`src/rtl/fir_tap_engine.sv`:
```
// FIR tap engine: runs a TAPS-deep unsigned FIR over strobed samples, drains the
// delay line with zeros on halt, and exposes a coefficient bank writable in IDLE.
module fir_tap_engine #(
  parameter int DATA_W = 4,
  parameter int COEF_W = 4,
  parameter int TAPS   = 3,
  parameter int OUT_W  = 10,
  parameter int CNT_W  = 9,
  localparam int IDX_W = (TAPS > 2) ? $clog2(TAPS) : 1
) (
  input  logic              clk_i,
  input  logic              rst_i,
  input  logic              start_i,
  input  logic              halt_i,
  input  logic              in_valid_i,
  input  logic [DATA_W-1:0] in_i,
  input  logic              coef_we_i,
  input  logic [IDX_W-1:0]  coef_idx_i,
  input  logic [COEF_W-1:0] coef_data_i,
  output logic              out_valid_o,
  output logic [OUT_W-1:0]  out_o,
  output logic              done_o,
  output logic              busy_o,
  output logic [CNT_W-1:0]  out_cnt_o
);

  localparam int DCW = (TAPS > 2) ? $clog2(TAPS) : 1;

  typedef enum logic [1:0] {
    S_IDLE  = 2'd0,
    S_CAL   = 2'd1,
    S_DRAIN = 2'd2,
    S_DONE  = 2'd3
  } state_t;

  state_t              state_q, state_d;
  logic [DATA_W-1:0]   x_q    [TAPS];
  logic [DATA_W-1:0]   x_d    [TAPS];
  logic [COEF_W-1:0]   coef_q [TAPS];
  logic [COEF_W-1:0]   coef_d [TAPS];
  logic [DCW-1:0]      drain_q, drain_d;
  logic [CNT_W-1:0]    cnt_q, cnt_d;
  logic [OUT_W-1:0]    out_q, out_d;
  logic                out_valid_q, out_valid_d;
  logic                shift;
  logic [DATA_W-1:0]   shift_val;
  logic [OUT_W-1:0]    acc;

  always_comb begin
    state_d     = state_q;
    x_d         = x_q;
    coef_d      = coef_q;
    drain_d     = drain_q;
    cnt_d       = cnt_q;
    out_d       = out_q;
    out_valid_d = 1'b0;
    shift       = 1'b0;
    shift_val   = '0;
    acc         = '0;

    case (state_q)
      S_IDLE: begin
        if (coef_we_i && (32'(coef_idx_i) < TAPS)) begin
          coef_d[coef_idx_i] = coef_data_i;
        end
        if (start_i) begin
          state_d = S_CAL;
          for (int k = 0; k < TAPS; k++) x_d[k] = '0;
          cnt_d = '0;
        end
      end
      S_CAL: begin
        if (in_valid_i) begin
          shift     = 1'b1;
          shift_val = in_i;
        end
        if (halt_i) begin
          state_d = S_DRAIN;
          drain_d = DCW'(TAPS - 2);
        end
      end
      S_DRAIN: begin
        shift = 1'b1;
        if (drain_q == '0) begin
          state_d = S_DONE;
        end else begin
          drain_d = drain_q - 1'b1;
        end
      end
      S_DONE: begin
        state_d = S_IDLE;
      end
      default: begin
        state_d = S_IDLE;
      end
    endcase

    // The result is formed from the post-shift line so it registers on the same edge as the shift.
    if (shift) begin
      for (int k = TAPS - 1; k > 0; k--) x_d[k] = x_q[k-1];
      x_d[0] = shift_val;
      for (int k = 0; k < TAPS; k++) begin
        acc = acc + OUT_W'(coef_q[k]) * OUT_W'(x_d[k]);
      end
      out_d       = acc;
      out_valid_d = 1'b1;
      if (cnt_q != {CNT_W{1'b1}}) cnt_d = cnt_q + 1'b1;
    end
  end

  always_ff @(posedge clk_i) begin
    if (rst_i) begin
      state_q     <= S_IDLE;
      drain_q     <= '0;
      cnt_q       <= '0;
      out_q       <= '0;
      out_valid_q <= 1'b0;
      for (int k = 0; k < TAPS; k++) begin
        x_q[k]    <= '0;
        coef_q[k] <= COEF_W'(3 + k);
      end
    end else begin
      state_q     <= state_d;
      drain_q     <= drain_d;
      cnt_q       <= cnt_d;
      out_q       <= out_d;
      out_valid_q <= out_valid_d;
      x_q         <= x_d;
      coef_q      <= coef_d;
    end
  end

  assign out_valid_o = out_valid_q;
  assign out_o       = out_q;
  assign done_o      = (state_q == S_DONE);
  assign busy_o      = (state_q != S_IDLE);
  assign out_cnt_o   = cnt_q;

endmodule

```
`config.mk`:
```
export PLATFORM = ihp-sg13g2
export DESIGN_NAME = fir_tap_engine
export DESIGN_NICKNAME = d
export VERILOG_FILES = /design/src/rtl/fir_tap_engine.sv
export SDC_FILE = /design/constraint.sdc
export NUM_CORES = 1
export LEC_CHECK = 0
export BUFFER_PORTS_ARGS = -buffer_cell sg13g2_buf_2
export CAP_MARGIN = 20
export CORE_UTILIZATION = 35
export DETAILED_ROUTE_END_ITERATION = 8
export PLACE_DENSITY = 0.53
export SYNTH_ARGS = -nofsm -noshare
export SYNTH_HDL_FRONTEND = slang
export SYNTH_SLANG_ARGS = --single-unit
```
`constraint.sdc`:
```
create_clock -name clk_i -period 5.4 [get_ports clk_i]
set_input_delay 1.08 -clock clk_i [delete_from_list [all_inputs] [get_ports clk_i]]
set_output_delay 1.08 -clock clk_i [all_outputs]
set_load 0.1 [all_outputs]
```
* Word level (Yosys, flattened, before mapping) *
Cells that the tools add are included.

operators by class
  $add $sub $neg = 4
  $mul = 3
  div/mod/pow operators = 0
  $lt $le $gt $ge = 3
  eq/ne operators = 8
  shifts and indexed selects = 0
  multiplexer cells = 22
  bitwise logic cells = 1
  reductions and logical operators = 12

operator list
  kind                                                       count
  2-to-1 mux 12 bit                                          3
  2-to-1 mux 9 bit                                           4
  multiplier 4 x 4 -> 8 bit                                  3
  bitwise mux 12 bit                                         1
  2-to-1 mux 4 bit                                           3
  adder 9 x 8 -> 10 bit                                      1
  2-to-1 mux 2 bit                                           5
  adder 8 x 8 -> 9 bit                                       1
  adder 9 x 1 -> 9 bit (second input constant)               1
  != test 9 bit (second input constant)                      1
  demux 4 bit (select 2 bit)                                 1
  != test 2 bit (second input constant)                      4
  case mux 2 bit (4 select lines)                            1
  nonzero test 2 bit                                         4
  AND reduction 3 bit                                        2
  equality test 2 bit (second input constant)                2
  logical NOT 2 bit                                          2
  case mux 2 bit (2 select lines)                            1
  AND reduction 2 bit                                        2
  greater-or-equal comparator 3 bit (second input constant)  1
  < comparator 3 x 1 -> 1 bit (second input constant)        1
  inverter 2 -> 3 bit                                        1
  equality test 2 x 1 -> 1 bit (second input constant)       1
  logical AND 1 bit                                          2
  4 further kinds                                            5

word-level totals
  register bits = 44
  latch bits = 0
  memory bits (writable) = 0
  bits in read-only memories = 0
  bits of input ports = 16
  output and inout port bits = 22
  word-level logic and storage cells = 63
  memories = 0

* Depth between registers and ports, before layout *
Gate-level depths: netlist of run 1.

  word-level depth = 6
  mapped depth = 20
  mapped depth without buffers = 15

* Worst setup path before layout of run 1 *
OpenSTA, ideal clock, no wires.

  path kind = input to register
  start point = in in_i[3]
  end point = reg out_q[8] (netlist: out_o[8])
  setup time = 117 ps
  data arrival time = 3342 ps
  data required time = 5283 ps
  path slack = 1941 ps
  cell stages on the path = 18
  buffers on the path = 3
  path through = and2_1 and3_1 buf_8 a21oi_1 mux2_1 xnor2_1 and3_1 or3_1 buf_4 mux2_1 nor4_2 mux2_2 and4_1 buf_4 o21ai_1 nand4_1 a221oi_1 a21o_1

on the way
  cells in the longest elaborated chain, start to end = 5

RTL lines
  item                       RTL line  RTL
  from (decl)                16        input logic [DATA_W-1:0] in_i,
  2-to-1 mux 4 bit           73        if (in_valid_i) begin
  2-to-1 mux 4 bit           61        case (state_q)
  multiplier 4 x 4 -> 8 bit  103       acc = acc + OUT_W'(coef_q[k]) * OUT_W'(x_d[k]);
  adder 8 x 8 -> 9 bit       103
  adder 9 x 8 -> 10 bit      103
  to (signal assigned)       126       out_q <= out_d;
  to (decl)                  43        logic [OUT_W-1:0] out_q, out_d;

No other way between the ends.
A chain may end at the register's enable or synchronous reset.

* Worst setup path after layout of run 1 *
  start point = in in_valid_i
  end point = reg out_q[8] (netlist: out_o[8])

on the way
  cells in the longest elaborated chain, start to end = 5
  elaborated cells on any way between the ends = 7
  classes of those cells = add/sub: 2; mul: 1; mux: 4

RTL lines
  item                       RTL line  RTL
  from (decl)                15        input logic in_valid_i,
  2-to-1 mux 4 bit           73
  2-to-1 mux 4 bit           61
  multiplier 4 x 4 -> 8 bit  103
  adder 8 x 8 -> 9 bit       103
  adder 9 x 8 -> 10 bit      103

Several ways; a longest one is shown, not always the timed one.

==> out/metrics.csv, run 1 <==
metric,value,unit
Initial DRC Count,208,
Synth Instances,651,
initial core utilization,0.358,
via count,4429,
PwrDens,88.9,nW/um^2
R2R cell count,17,
core area,23200,sq um
Slowest Stage Delay on Critical Path,360,ps
TritonCTS clock tree,done,
Slew headroom,0.820,
postcts setup bufs,0,
share of layout cells above drive strength 1,0.0831,
status,finished clean,
# Taps,0,
leak pwr,0.921,uW
FF-to-FF Start,coef_q[1]$_SDFFE_PP0P_,
hold slack,295,ps
fmax,264,MHz
RSZ-0062 raised after global routing,no,
Die Wd,189,microns
maximum VDD drop,4520,uV
cts hold-fix bufs,0,
synthesized area,8280,sq um
register area share after synthesis,0.260,
Worst setup startpoint,in_valid_i,
critical path data arrival time,3840,ps
drt pass-1 iters,4,
Final Cycle Share,0.701,
# setup viols final,0,
Sink Count,44,
GPL Wtd Cong,0.506,
Final nets,736,
vias per cell,6.13,
global-route wire length before repair,26600,microns
max_cap viols,0,
H-tree Lvls,3,
CTS buffer count,9,
Worst Setup Start Kind,input pin,
critical path class,in -> reg,
count of buffers from port buffering,37,
DRT antenna net count,0,
area added between synthesis and finish,5.80,%
antenna violations before repair,0,
clk_skew,4.97,ps
PnR worst setup slack,1610,ps
Root Driver,buf_8,
Die Footprint,35700,sq um
Total Wirelength,16500,microns
Slew @ Worst Pin,450,ps
Clock Path Buffers,2,
synthesized flop and latch total,44,
Syn Area/Cell,12.7,sq um
Critical Path Fanout Max,8,
Worst setup EP type,flip-flop,
die height,189,microns
Tot GR Track Use,0.0631,
DRC,0,
Setup TNS Final,0,ps
"commonest non-fill, non-tap cells in the layout","nand2_1, nor2_1, o21ai_1",
post-layout min period,3790,ps
worst hold start,out_o[6]$_SDFFE_PP0P_,
Worst-Skew Late Latency,170,ps
Congestion Overflow GR,0,
"most common cell after layout, fill and taps aside",nand2_1,
hold path depth,2,
Synth cell types,39,
IO Pins,38,
# rows,40,
vias in the first global route,4280,
largest net degree at the start of global routing,9,
crit-path cells,buf_2 > nand3b_1 > nor2_1 > a21oi_1 > a221oi_1 > a22oi_1 > xnor2_1 > xnor2_1 > xnor2_1 > o21ai_1 > a221oi_1 > buf_1 > a21o_1 > mux2_2 > a22oi_1 > a221oi_1 > a21o_1,
type of the worst min-delay path,reg -> reg,
Design Power,779,uW
Resize count post-CTS,0,
synth warn,1,
DP Worst Slack,1410,ps
# fillers,1549,
pins over their fanout limit,0,
DP HPWL,13700,microns
Final Hold Viols,0,
final max-slew violation count,0,
diode count,0,
Required @ worst endpoint,5460,ps
DR WL/cell,22.9,microns
clk slew on worst S/H paths,30,ps
CP max stage cell,a221oi_1,
-- synthesized netlist by cell type --
library cell,n,area share
nor2b_2,2,0.0031
xnor2_1,52,0.091
inv_1,30,0.020
or4_2,1,0.0020
dfrbpq_1,44,0.26
buf_2,9,0.0099
nand2_2,3,0.0039
a21o_1,16,0.025
nor2_1,61,0.053
nor3_1,18,0.020
a22oi_1,25,0.033
nand2b_1,17,0.019
buf_1,22,0.019
buf_8,7,0.020
buf_4,10,0.018
nor4_1,2,0.0026
and2_1,31,0.034
or3_1,3,0.0046
nand2_1,83,0.073
tiehi,1,0.00088
nand3b_1,5,0.0077
nand3_1,11,0.012
and4_1,3,0.0053
buf_16,1,0.0055
nor2b_1,15,0.016
or3_2,1,0.0018
mux2_2,3,0.0072
or2_1,10,0.011
nand4_1,10,0.013
mux2_1,13,0.028
and3_1,5,0.0077
a21oi_2,1,0.0018
o21ai_1,58,0.064
a21oi_1,44,0.048
nand2b_2,1,0.0018
a221oi_1,8,0.014
or2_2,1,0.0013
xor2_1,23,0.040
nor4_2,1,0.0026
-- layer usage --
layer / global-route usage / vias to the layer above / routed length, microns
Metal1: - / 2310 / -
Metal5: 0 / - / 0
Metal3: 0.0952 / 104 / 7110
Metal2: 0.164 / 2015 / 8970
Metal4: 0.000751 / 0 / 434
-- final cells by class --
class                      count  area (sq um)  share of cell area
clock buffer                   9           212              0.0242
clock inverter                 4          21.8             0.00248
inverter                      30           163              0.0186
multi-input combinational    527          5360               0.612
sequential                    44          2160               0.246
tie                           44           319              0.0364
timing repair buffer          64           532              0.0606
-- critical path: cells and delay by family --
| family | cells | cell delay [ps] |
|---|---|---|
| buffers and inverters | 2 | 320 |
| and+or+nand+nor | 2 | 480 |
| xor gates and xnor gates | 3 | 530 |
| muxes | 1 | 110 |
| AOI/OAI and AO/OA | 9 | 1320 |
-- where the power goes --
| group | switching (uW) | internal (uW) | total (uW) |
|---|---|---|---|
| Clock | 87.1 | 125 | 213 |
| Sequential | 7.49 | 449 | 457 |
| Combinational | 73.5 | 36.0 | 110 |
| Total | 168 | 610 | 779 |
-- flip-flops by register name (all words and copies together), names as in the netlist --
signal / count
out_valid_o: 1
out_cnt_o: 9
drain_q: 2
x_q: 8
coef_q: 12
state_q: 2
out_o: 10
-- metrics by stage --
stage | utilization | instances | cell area, sq um
global route | 0.379 | 722 | 8770
detailed placement | 0.368 | 709 | 8530
global placement | 0.368 | 709 | 8530
floorplan | - | 694 | 8600
finish | 0.379 | 722 | 8770
CTS | 0.379 | 722 | 8770
-- worst paths after layout --
path / end / slack, ps
max: out_o[8]$_SDFFE_PP0P_ / 1610
min: out_o[6]$_SDFFE_PP0P_ / 300
max reg2reg: out_o[8]$_SDFFE_PP0P_ / 2220
min reg2reg: out_o[6]$_SDFFE_PP0P_ / 300
-- cells by family (layout without fill, tap and decap cells) --
logic type,count (synthesis),after routing,share of synthesized area
mux,16,16,0.0357
other cells,1,44,0.000876
simple gates,284,284,0.295
flops,44,44,0.260
compound gates,152,152,0.185
buf+inv,79,107,0.0918
xor+xnor,75,75,0.131
Power figures use the tool's default switching activity.
==> run 2: changes to the inputs <==
clock period = 3.8 ns   (was 5.4 ns; I/O delays follow)
==> run 2 against run 1 <==
Clock skew is 1.3 ps lower. Sequential cell count is the same. Sequential power increased by 42%. Sequential share of layout area shrank 0.11 points. Final cell count up 0.69%. Final area increased by 0.43%. Hold slack better by 0.60 ps. Highest routed layer is now Metal5. Utilization is 0.16 points higher. Power up 42%. Largest cell class unchanged.
==> out/metrics.csv, run 2 (same netlist as run 1, synthesis figures left out) <==
metric,value,unit,change
DRT antenna net count,0,,unchanged
# rows,40,,unchanged
vias in the first global route,4373,,was 4280
Tot GR Track Use,0.0643,,was 0.0631
Slew headroom,0.826,,was 0.820
Worst setup startpoint,in_valid_i,,unchanged
Final Hold Viols,0,,unchanged
net switching fraction of the power,0.216,,about the same
Die Wd,189,microns,unchanged
flip-flop count of the largest register after layout,12,,unchanged
maximum VDD drop,3920,uV,was 4520 uV
Internal,867,uW,was 610 uW
pins over their fanout limit,0,,unchanged
hold path depth,2,,unchanged
type of the worst min-delay path,reg -> reg,,unchanged
Worst-Skew Late Latency,180,ps,was 170 ps
Design Power,1110,uW,was 779 uW
core area,23200,sq um,unchanged
count of buffers from port buffering,37,,unchanged
WP depth,17,,unchanged
FF-to-FF Start,coef_q[6]$_SDFFE_PP1P_,,was coef_q[1]$_SDFFE_PP0P_
Initial DRC Count,260,,was 208
power share of the combinational group,0.141,,about the same
hold slack,296,ps,was 295 ps
"most common cell after layout, fill and taps aside",nand2_1,,unchanged
final max-slew violation count,0,,unchanged
CP max stage cell,a221oi_1,,unchanged
fmax,290,MHz,
global-route wire length before repair,27200,microns,was 26600 microns
routed wl Metal3,7230,microns,was 7110 microns
Worst Setup EP,out_o[8]$_SDFFE_PP0P_,,unchanged
Slowest Stage Delay on Critical Path,310,ps,was 360 ps
Clock Power Share,0.273,,about the same
WL Metal2,8990,microns,was 8970 microns
max_cap viols,0,,unchanged
Resize count post-CTS,0,,unchanged
"Most flops, register",coef_q,,unchanged
flop2flop setup slack,610,ps,was 2220 ps
status,finished clean,,unchanged
drt pass-1 iters,4,,unchanged
Required @ worst endpoint,3860,ps,was 5460 ps
RSZ-0062 raised after global routing,no,,unchanged
clk_skew,3.65,ps,was 4.97 ps
clk slew on worst S/H paths,30,ps,about the same
critical path data arrival time,3500,ps,was 3840 ps
Die Footprint,35700,sq um,unchanged
Slew @ Worst Pin,435,ps,was 450 ps
Sw Pwr,239,uW,was 168 uW
TritonCTS clock tree,done,,unchanged
"commonest non-fill, non-tap cells in the layout","nand2_1, nor2_1, o21ai_1",,unchanged
diode count,0,,unchanged
vias per cell,6.13,,about the same
Congestion Overflow GR,0,,unchanged
DRC,0,,unchanged
antenna violations before repair,0,,unchanged
via count,4454,,was 4429
leak pwr,0.924,uW,was 0.921 uW
PwrDens,126,nW/um^2,was 88.9 nW/um^2
initial core utilization,0.358,,unchanged
post-layout min period,3450,ps,
Root Driver,buf_8,,unchanged
R2R cell count,17,,unchanged
cts hold-fix bufs,0,,unchanged
Setup TNS Final,0,ps,unchanged
H-tree Lvls,3,,unchanged
top cell family by delay on the critical path,compound AO/OA/AOI/OAI gates,,unchanged
crit-path cells,buf_2 > nand3b_1 > nor3_1 > a221oi_1 > a21oi_1 > a22oi_1 > xnor2_1 > xnor2_1 > xnor2_1 > o21ai_1 > a221oi_1 > buf_2 > nor3_1 > nor4_1 > nand4_1 > a22oi_1 > a21o_1,,was buf_2 > nand3b_1 > nor2_1 > a21oi_1 > a221oi_1 > a22oi_1 > xnor2_1 > xnor2_1 > xnor2_1 > o21ai_1 > a221oi_1 > buf_1 > a21o_1 > mux2_2 > a22oi_1 > a221oi_1 > a21o_1
CTS buffer count,9,,unchanged
FF-to-FF End,out_o[8]$_SDFFE_PP0P_,,unchanged
# Taps,0,,unchanged
# setup viols final,0,,unchanged
largest net degree at the start of global routing,9,,unchanged
area added between synthesis and finish,6.26,%,was 5.80%
GPL Wtd Cong,0.492,,was 0.506
die height,189,microns,unchanged
Final Cycle Share,0.907,,
DR WL/cell,23.1,microns,was 22.9 microns
register share of total power,0.587,,was 0.586
IO Pins,38,,unchanged
DR WL Metal4,545,microns,was 434 microns
Final nets,741,,was 736
Worst setup EP type,flip-flop,,unchanged
Worst Setup Start Kind,input pin,,unchanged
Critical Path Fanout Max,8,,unchanged
Total Wirelength,16800,microns,was 16500 microns
DP HPWL,13900,microns,was 13700 microns
Sink Count,44,,unchanged
Clock Path Buffers,2,,unchanged
cell mode on critical path,xnor2_1,,
share of layout cells above drive strength 1,0.0839,,was 0.0831
postcts setup bufs,0,,unchanged
critical path class,in -> reg,,unchanged
WP buf/inv,2,,unchanged
[run 2: per-layer routing]
layer   up-vias  track usage  part of all wire
Metal5        -            0           0.00089
Metal4        2            0             0.032
Metal3      110       0.0980              0.43
Metal2     2021        0.167              0.54
Metal1     2321            -                 -
[run 2: final cells by class]
class | instances | area [sq um]
Fill cell | 1542 | 14300
Multi-Input combinational cell | 527 | 5360
Sequential cell | 44 | 2160
Timing Repair Buffer | 69 | 570
Tie cell | 44 | 319
Clock buffer | 9 | 212
Inverter | 30 | 163
Clock inverter | 4 | 21.8
[run 2: per-stage QoR]
step | std cells | worst slack (ps) | utilization | area [sq um]
floorplan | 694 | 661 | - | 8600
global placement | 714 | 345 | 0.370 | 8570
detailed placement | 714 | 192 | 0.370 | 8570
CTS | 727 | 380 | 0.380 | 8800
global route | 727 | 77.4 | 0.380 | 8800
finish | 727 | 354 | 0.380 | 8800
[run 2: worst min path at each step]
stage / from / end / slack [ps]
floorplan: drain_q[1]$_SDFFE_PP0P_ / drain_q[0]$_SDFFE_PP0P_ / 320
detailed placement: out_o[6]$_SDFFE_PP0P_ / out_o[6]$_SDFFE_PP0P_ / 290
CTS: out_o[6]$_SDFFE_PP0P_ / out_o[6]$_SDFFE_PP0P_ / 300
global route: out_o[6]$_SDFFE_PP0P_ / out_o[6]$_SDFFE_PP0P_ / 320
global placement: out_o[6]$_SDFFE_PP0P_ / out_o[6]$_SDFFE_PP0P_ / 290
finish: out_o[0]$_SDFFE_PP0P_ / out_o[0]$_SDFFE_PP0P_ / 300
[run 2: worst register-to-register path, delay by kind of cell, from the launching register on]
kind            cells  stage delay (ps)
simple gates        6              890
xor+xnor            4              770
buf+inv             2              390
flops               1              240
compound gates      5              790
[run 2: power by group through the flow]
stage,clock network [uW],logic [uW],registers (uW)
3_5_place_dp,0,156,655
3_3_place_gp,0,154,655
4_1_cts,310,156,650
6_report,302,156,650
5_1_grt,328,172,651
2_1_floorplan,0,112,669
==> run 3: changes to the inputs <==
clock period = 3.3 ns   (was 3.8 ns; I/O delays follow)
==> run 3 against run 2 <==
Sequential cell count unchanged. Final area up 0.70%. Global-route usage hardly changed. Critical endpoint unchanged. Largest cell class unchanged.
==> out/metrics.csv, run 3 (same netlist as run 1, synthesis figures left out) <==
metric,value,unit,change
clk_skew,5.82,ps,was 3.65 ps
cell mode on critical path,xnor2_1,,unchanged
share of layout cells above drive strength 1,0.0859,,was 0.0839
Slew headroom,0.844,,was 0.826
vias per cell,5.98,,was 6.13
CTS buffer count,9,,unchanged
TritonCTS clock tree,done,,unchanged
Critical Path Fanout Max,7,,was 8
flip-flop count of the largest register after layout,12,,unchanged
top cell family by delay on the critical path,simple AND/OR/NAND/NOR gates,,was compound AO/OA/AOI/OAI gates
Die Footprint,35700,sq um,unchanged
Tot GR Track Use,0.0642,,was 0.0643
Clock Path Buffers,2,,unchanged
PwrDens,144,nW/um^2,was 126 nW/um^2
max_cap viols,0,,unchanged
Slew @ Worst Pin,391,ps,was 435 ps
antenna violations before repair,0,,unchanged
critical path data arrival time,3150,ps,was 3500 ps
Congestion Overflow GR,0,,unchanged
WP depth,16,,was 17
DRT antenna net count,0,,unchanged
"most common cell after layout, fill and taps aside",nand2_1,,unchanged
Worst setup EP type,flip-flop,,unchanged
Worst Setup EP,out_o[8]$_SDFFE_PP0P_,,unchanged
FF-to-FF Start,x_q[9]$_SDFFE_PP0P_,,was coef_q[6]$_SDFFE_PP1P_
CP max stage cell,dfrbpq_1,,was a221oi_1
leak pwr,0.916,uW,was 0.924 uW
drt pass-1 iters,4,,unchanged
pins over their fanout limit,0,,unchanged
core area,23200,sq um,unchanged
Root Driver,buf_8,,unchanged
global-route wire length before repair,27200,microns,unchanged
IO Pins,38,,unchanged
area added between synthesis and finish,7.01,%,was 6.26%
cts hold-fix bufs,0,,unchanged
via count,4381,,was 4454
DP Worst Slack,73.9,ps,was 192 ps
Slowest Stage Delay on Critical Path,260,ps,was 310 ps
Finished Core Util,0.383,,was 0.380
flop2flop setup slack,210,ps,was 610 ps
"Most flops, register",coef_q,,unchanged
Worst-Skew Late Latency,180,ps,about the same
final max-slew violation count,0,,unchanged
clk slew on worst S/H paths,30,ps,about the same
DP HPWL,13900,microns,about the same
PnR worst setup slack,206,ps,was 354 ps
type of the worst min-delay path,reg -> reg,,unchanged
Final nets,747,,was 741
crit-path cells,buf_1 > nand2_1 > xnor2_1 > xor2_1 > xnor2_1 > or3_2 > a21oi_1 > or3_1 > mux2_1 > nor4_2 > mux2_2 > and4_1 > o21ai_1 > nand4_1 > a221oi_1 > a21o_1,,was buf_2 > nand3b_1 > nor3_1 > a221oi_1 > a21oi_1 > a22oi_1 > xnor2_1 > xnor2_1 > xnor2_1 > o21ai_1 > a221oi_1 > buf_2 > nor3_1 > nor4_1 > nand4_1 > a22oi_1 > a21o_1
Register Area,2160,sq um,unchanged
# setup viols final,0,,unchanged
WP buf/inv,1,,was 2
Worst setup startpoint,x_q[9]$_SDFFE_PP0P_,,was in_valid_i
GPL Wtd Cong,0.491,,was 0.492
Total Wirelength,16800,microns,about the same
DR WL/cell,23.0,microns,was 23.1 microns
count of buffers from port buffering,37,,unchanged
initial core utilization,0.358,,unchanged
FF-to-FF End,out_o[8]$_SDFFE_PP0P_,,unchanged
maximum VDD drop,3390,uV,was 3920 uV
diode count,0,,unchanged
footprint of the multi-input gates,5360,sq um,unchanged
R2R cell count,16,,was 17
# Taps,0,,unchanged
# rows,40,,unchanged
Required @ worst endpoint,3360,ps,was 3860 ps
dpl cells,719,,was 714
# fillers,1561,,was 1542
status,finished clean,,unchanged
fmax,323,MHz,
Worst Setup Start Kind,flip-flop,,was input pin
Die Wd,189,microns,unchanged
largest net degree at the start of global routing,9,,unchanged
Sink Count,44,,unchanged
Initial DRC Count,218,,was 260
non-filler instance count after layout,733,,was 727
DRC,0,,unchanged
Final Hold Viols,0,,unchanged
post-layout min period,3090,ps,
die height,189,microns,unchanged
vias in the first global route,4322,,was 4373
critical path class,reg -> reg,,was in -> reg
"commonest non-fill, non-tap cells in the layout","nand2_1, nor2_1, o21ai_1",,unchanged
H-tree Lvls,3,,unchanged
Final Cycle Share,0.937,,
==> run 3: cell count changes in the layout (fill, tap and decap cells not counted) <==
cell	delta
buf_1	+4
buf_2	+1
buf_8	+1
==> run 3: timing repair <==
action	in CTS	in global routing
endpoints found under the setup margin	0	1
gates resized for setup	0	1
setup buffers	0	1
==> run 3: cell type report <==
class / count / area share
multi-input cells: 527 / 0.605
flip-flops and latches: 44 / 0.243
repair buffers: 75 / 0.0712
tie cells: 44 / 0.0360
clock buffers: 9 / 0.0239
inverters: 30 / 0.0184
clock inverters: 4 / 0.00246
==> run 3: tightest hold or removal path, cell delays in order (launching register included) <==
cell and delay (ps):
dfrbpq_1 180, nand2_1 30, a21oi_1 50
==> run 3: how the worst min path moves through the flow <==
| stage | slack (ps) | to | from | depth (start not counted) |
|---|---|---|---|---|
| 2_1_floorplan | 320 | drain_q[0]$_SDFFE_PP0P_ | drain_q[1]$_SDFFE_PP0P_ | 2 |
| 3_3_place_gp | 290 | out_o[0]$_SDFFE_PP0P_ | out_o[0]$_SDFFE_PP0P_ | 2 |
| 3_5_place_dp | 290 | out_o[0]$_SDFFE_PP0P_ | out_o[0]$_SDFFE_PP0P_ | 2 |
| 4_1_cts | 300 | out_o[0]$_SDFFE_PP0P_ | out_o[0]$_SDFFE_PP0P_ | 2 |
| 5_1_grt | 310 | out_o[6]$_SDFFE_PP0P_ | out_o[6]$_SDFFE_PP0P_ | 2 |
| 6_report | 300 | out_o[6]$_SDFFE_PP0P_ | out_o[6]$_SDFFE_PP0P_ | 2 |
==> run 3: report_power, final <==
part | switching, uW | internal (uW)
sequential | 13.9 | 735
combinational | 119 | 59.5
clock | 144 | 204
==> run 3: layer usage <==
| metal | global-route usage | routed length [microns] | vias up |
|---|---|---|---|
| Metal5 | 0 | 13 | - |
| Metal1 | - | - | 2337 |
| Metal4 | 0.000877 | 681 | 2 |
| Metal3 | 0.0949 | 6890 | 105 |
| Metal2 | 0.170 | 9250 | 1937 |
==> run 3: stage by stage <==
step / hold slack, ps / instance area [sq um] / total power [uW] / TNS (ps)
after global placement: 287 / 8620 / 931 / 0
after floorplan: 318 / 8600 / 899 / 0
after CTS: 302 / 8860 / 1290 / 0
after detailed placement: 293 / 8620 / 934 / 0
after global routing: 313 / 8870 / 1330 / -11.1
final: 297 / 8870 / 1280 / 0
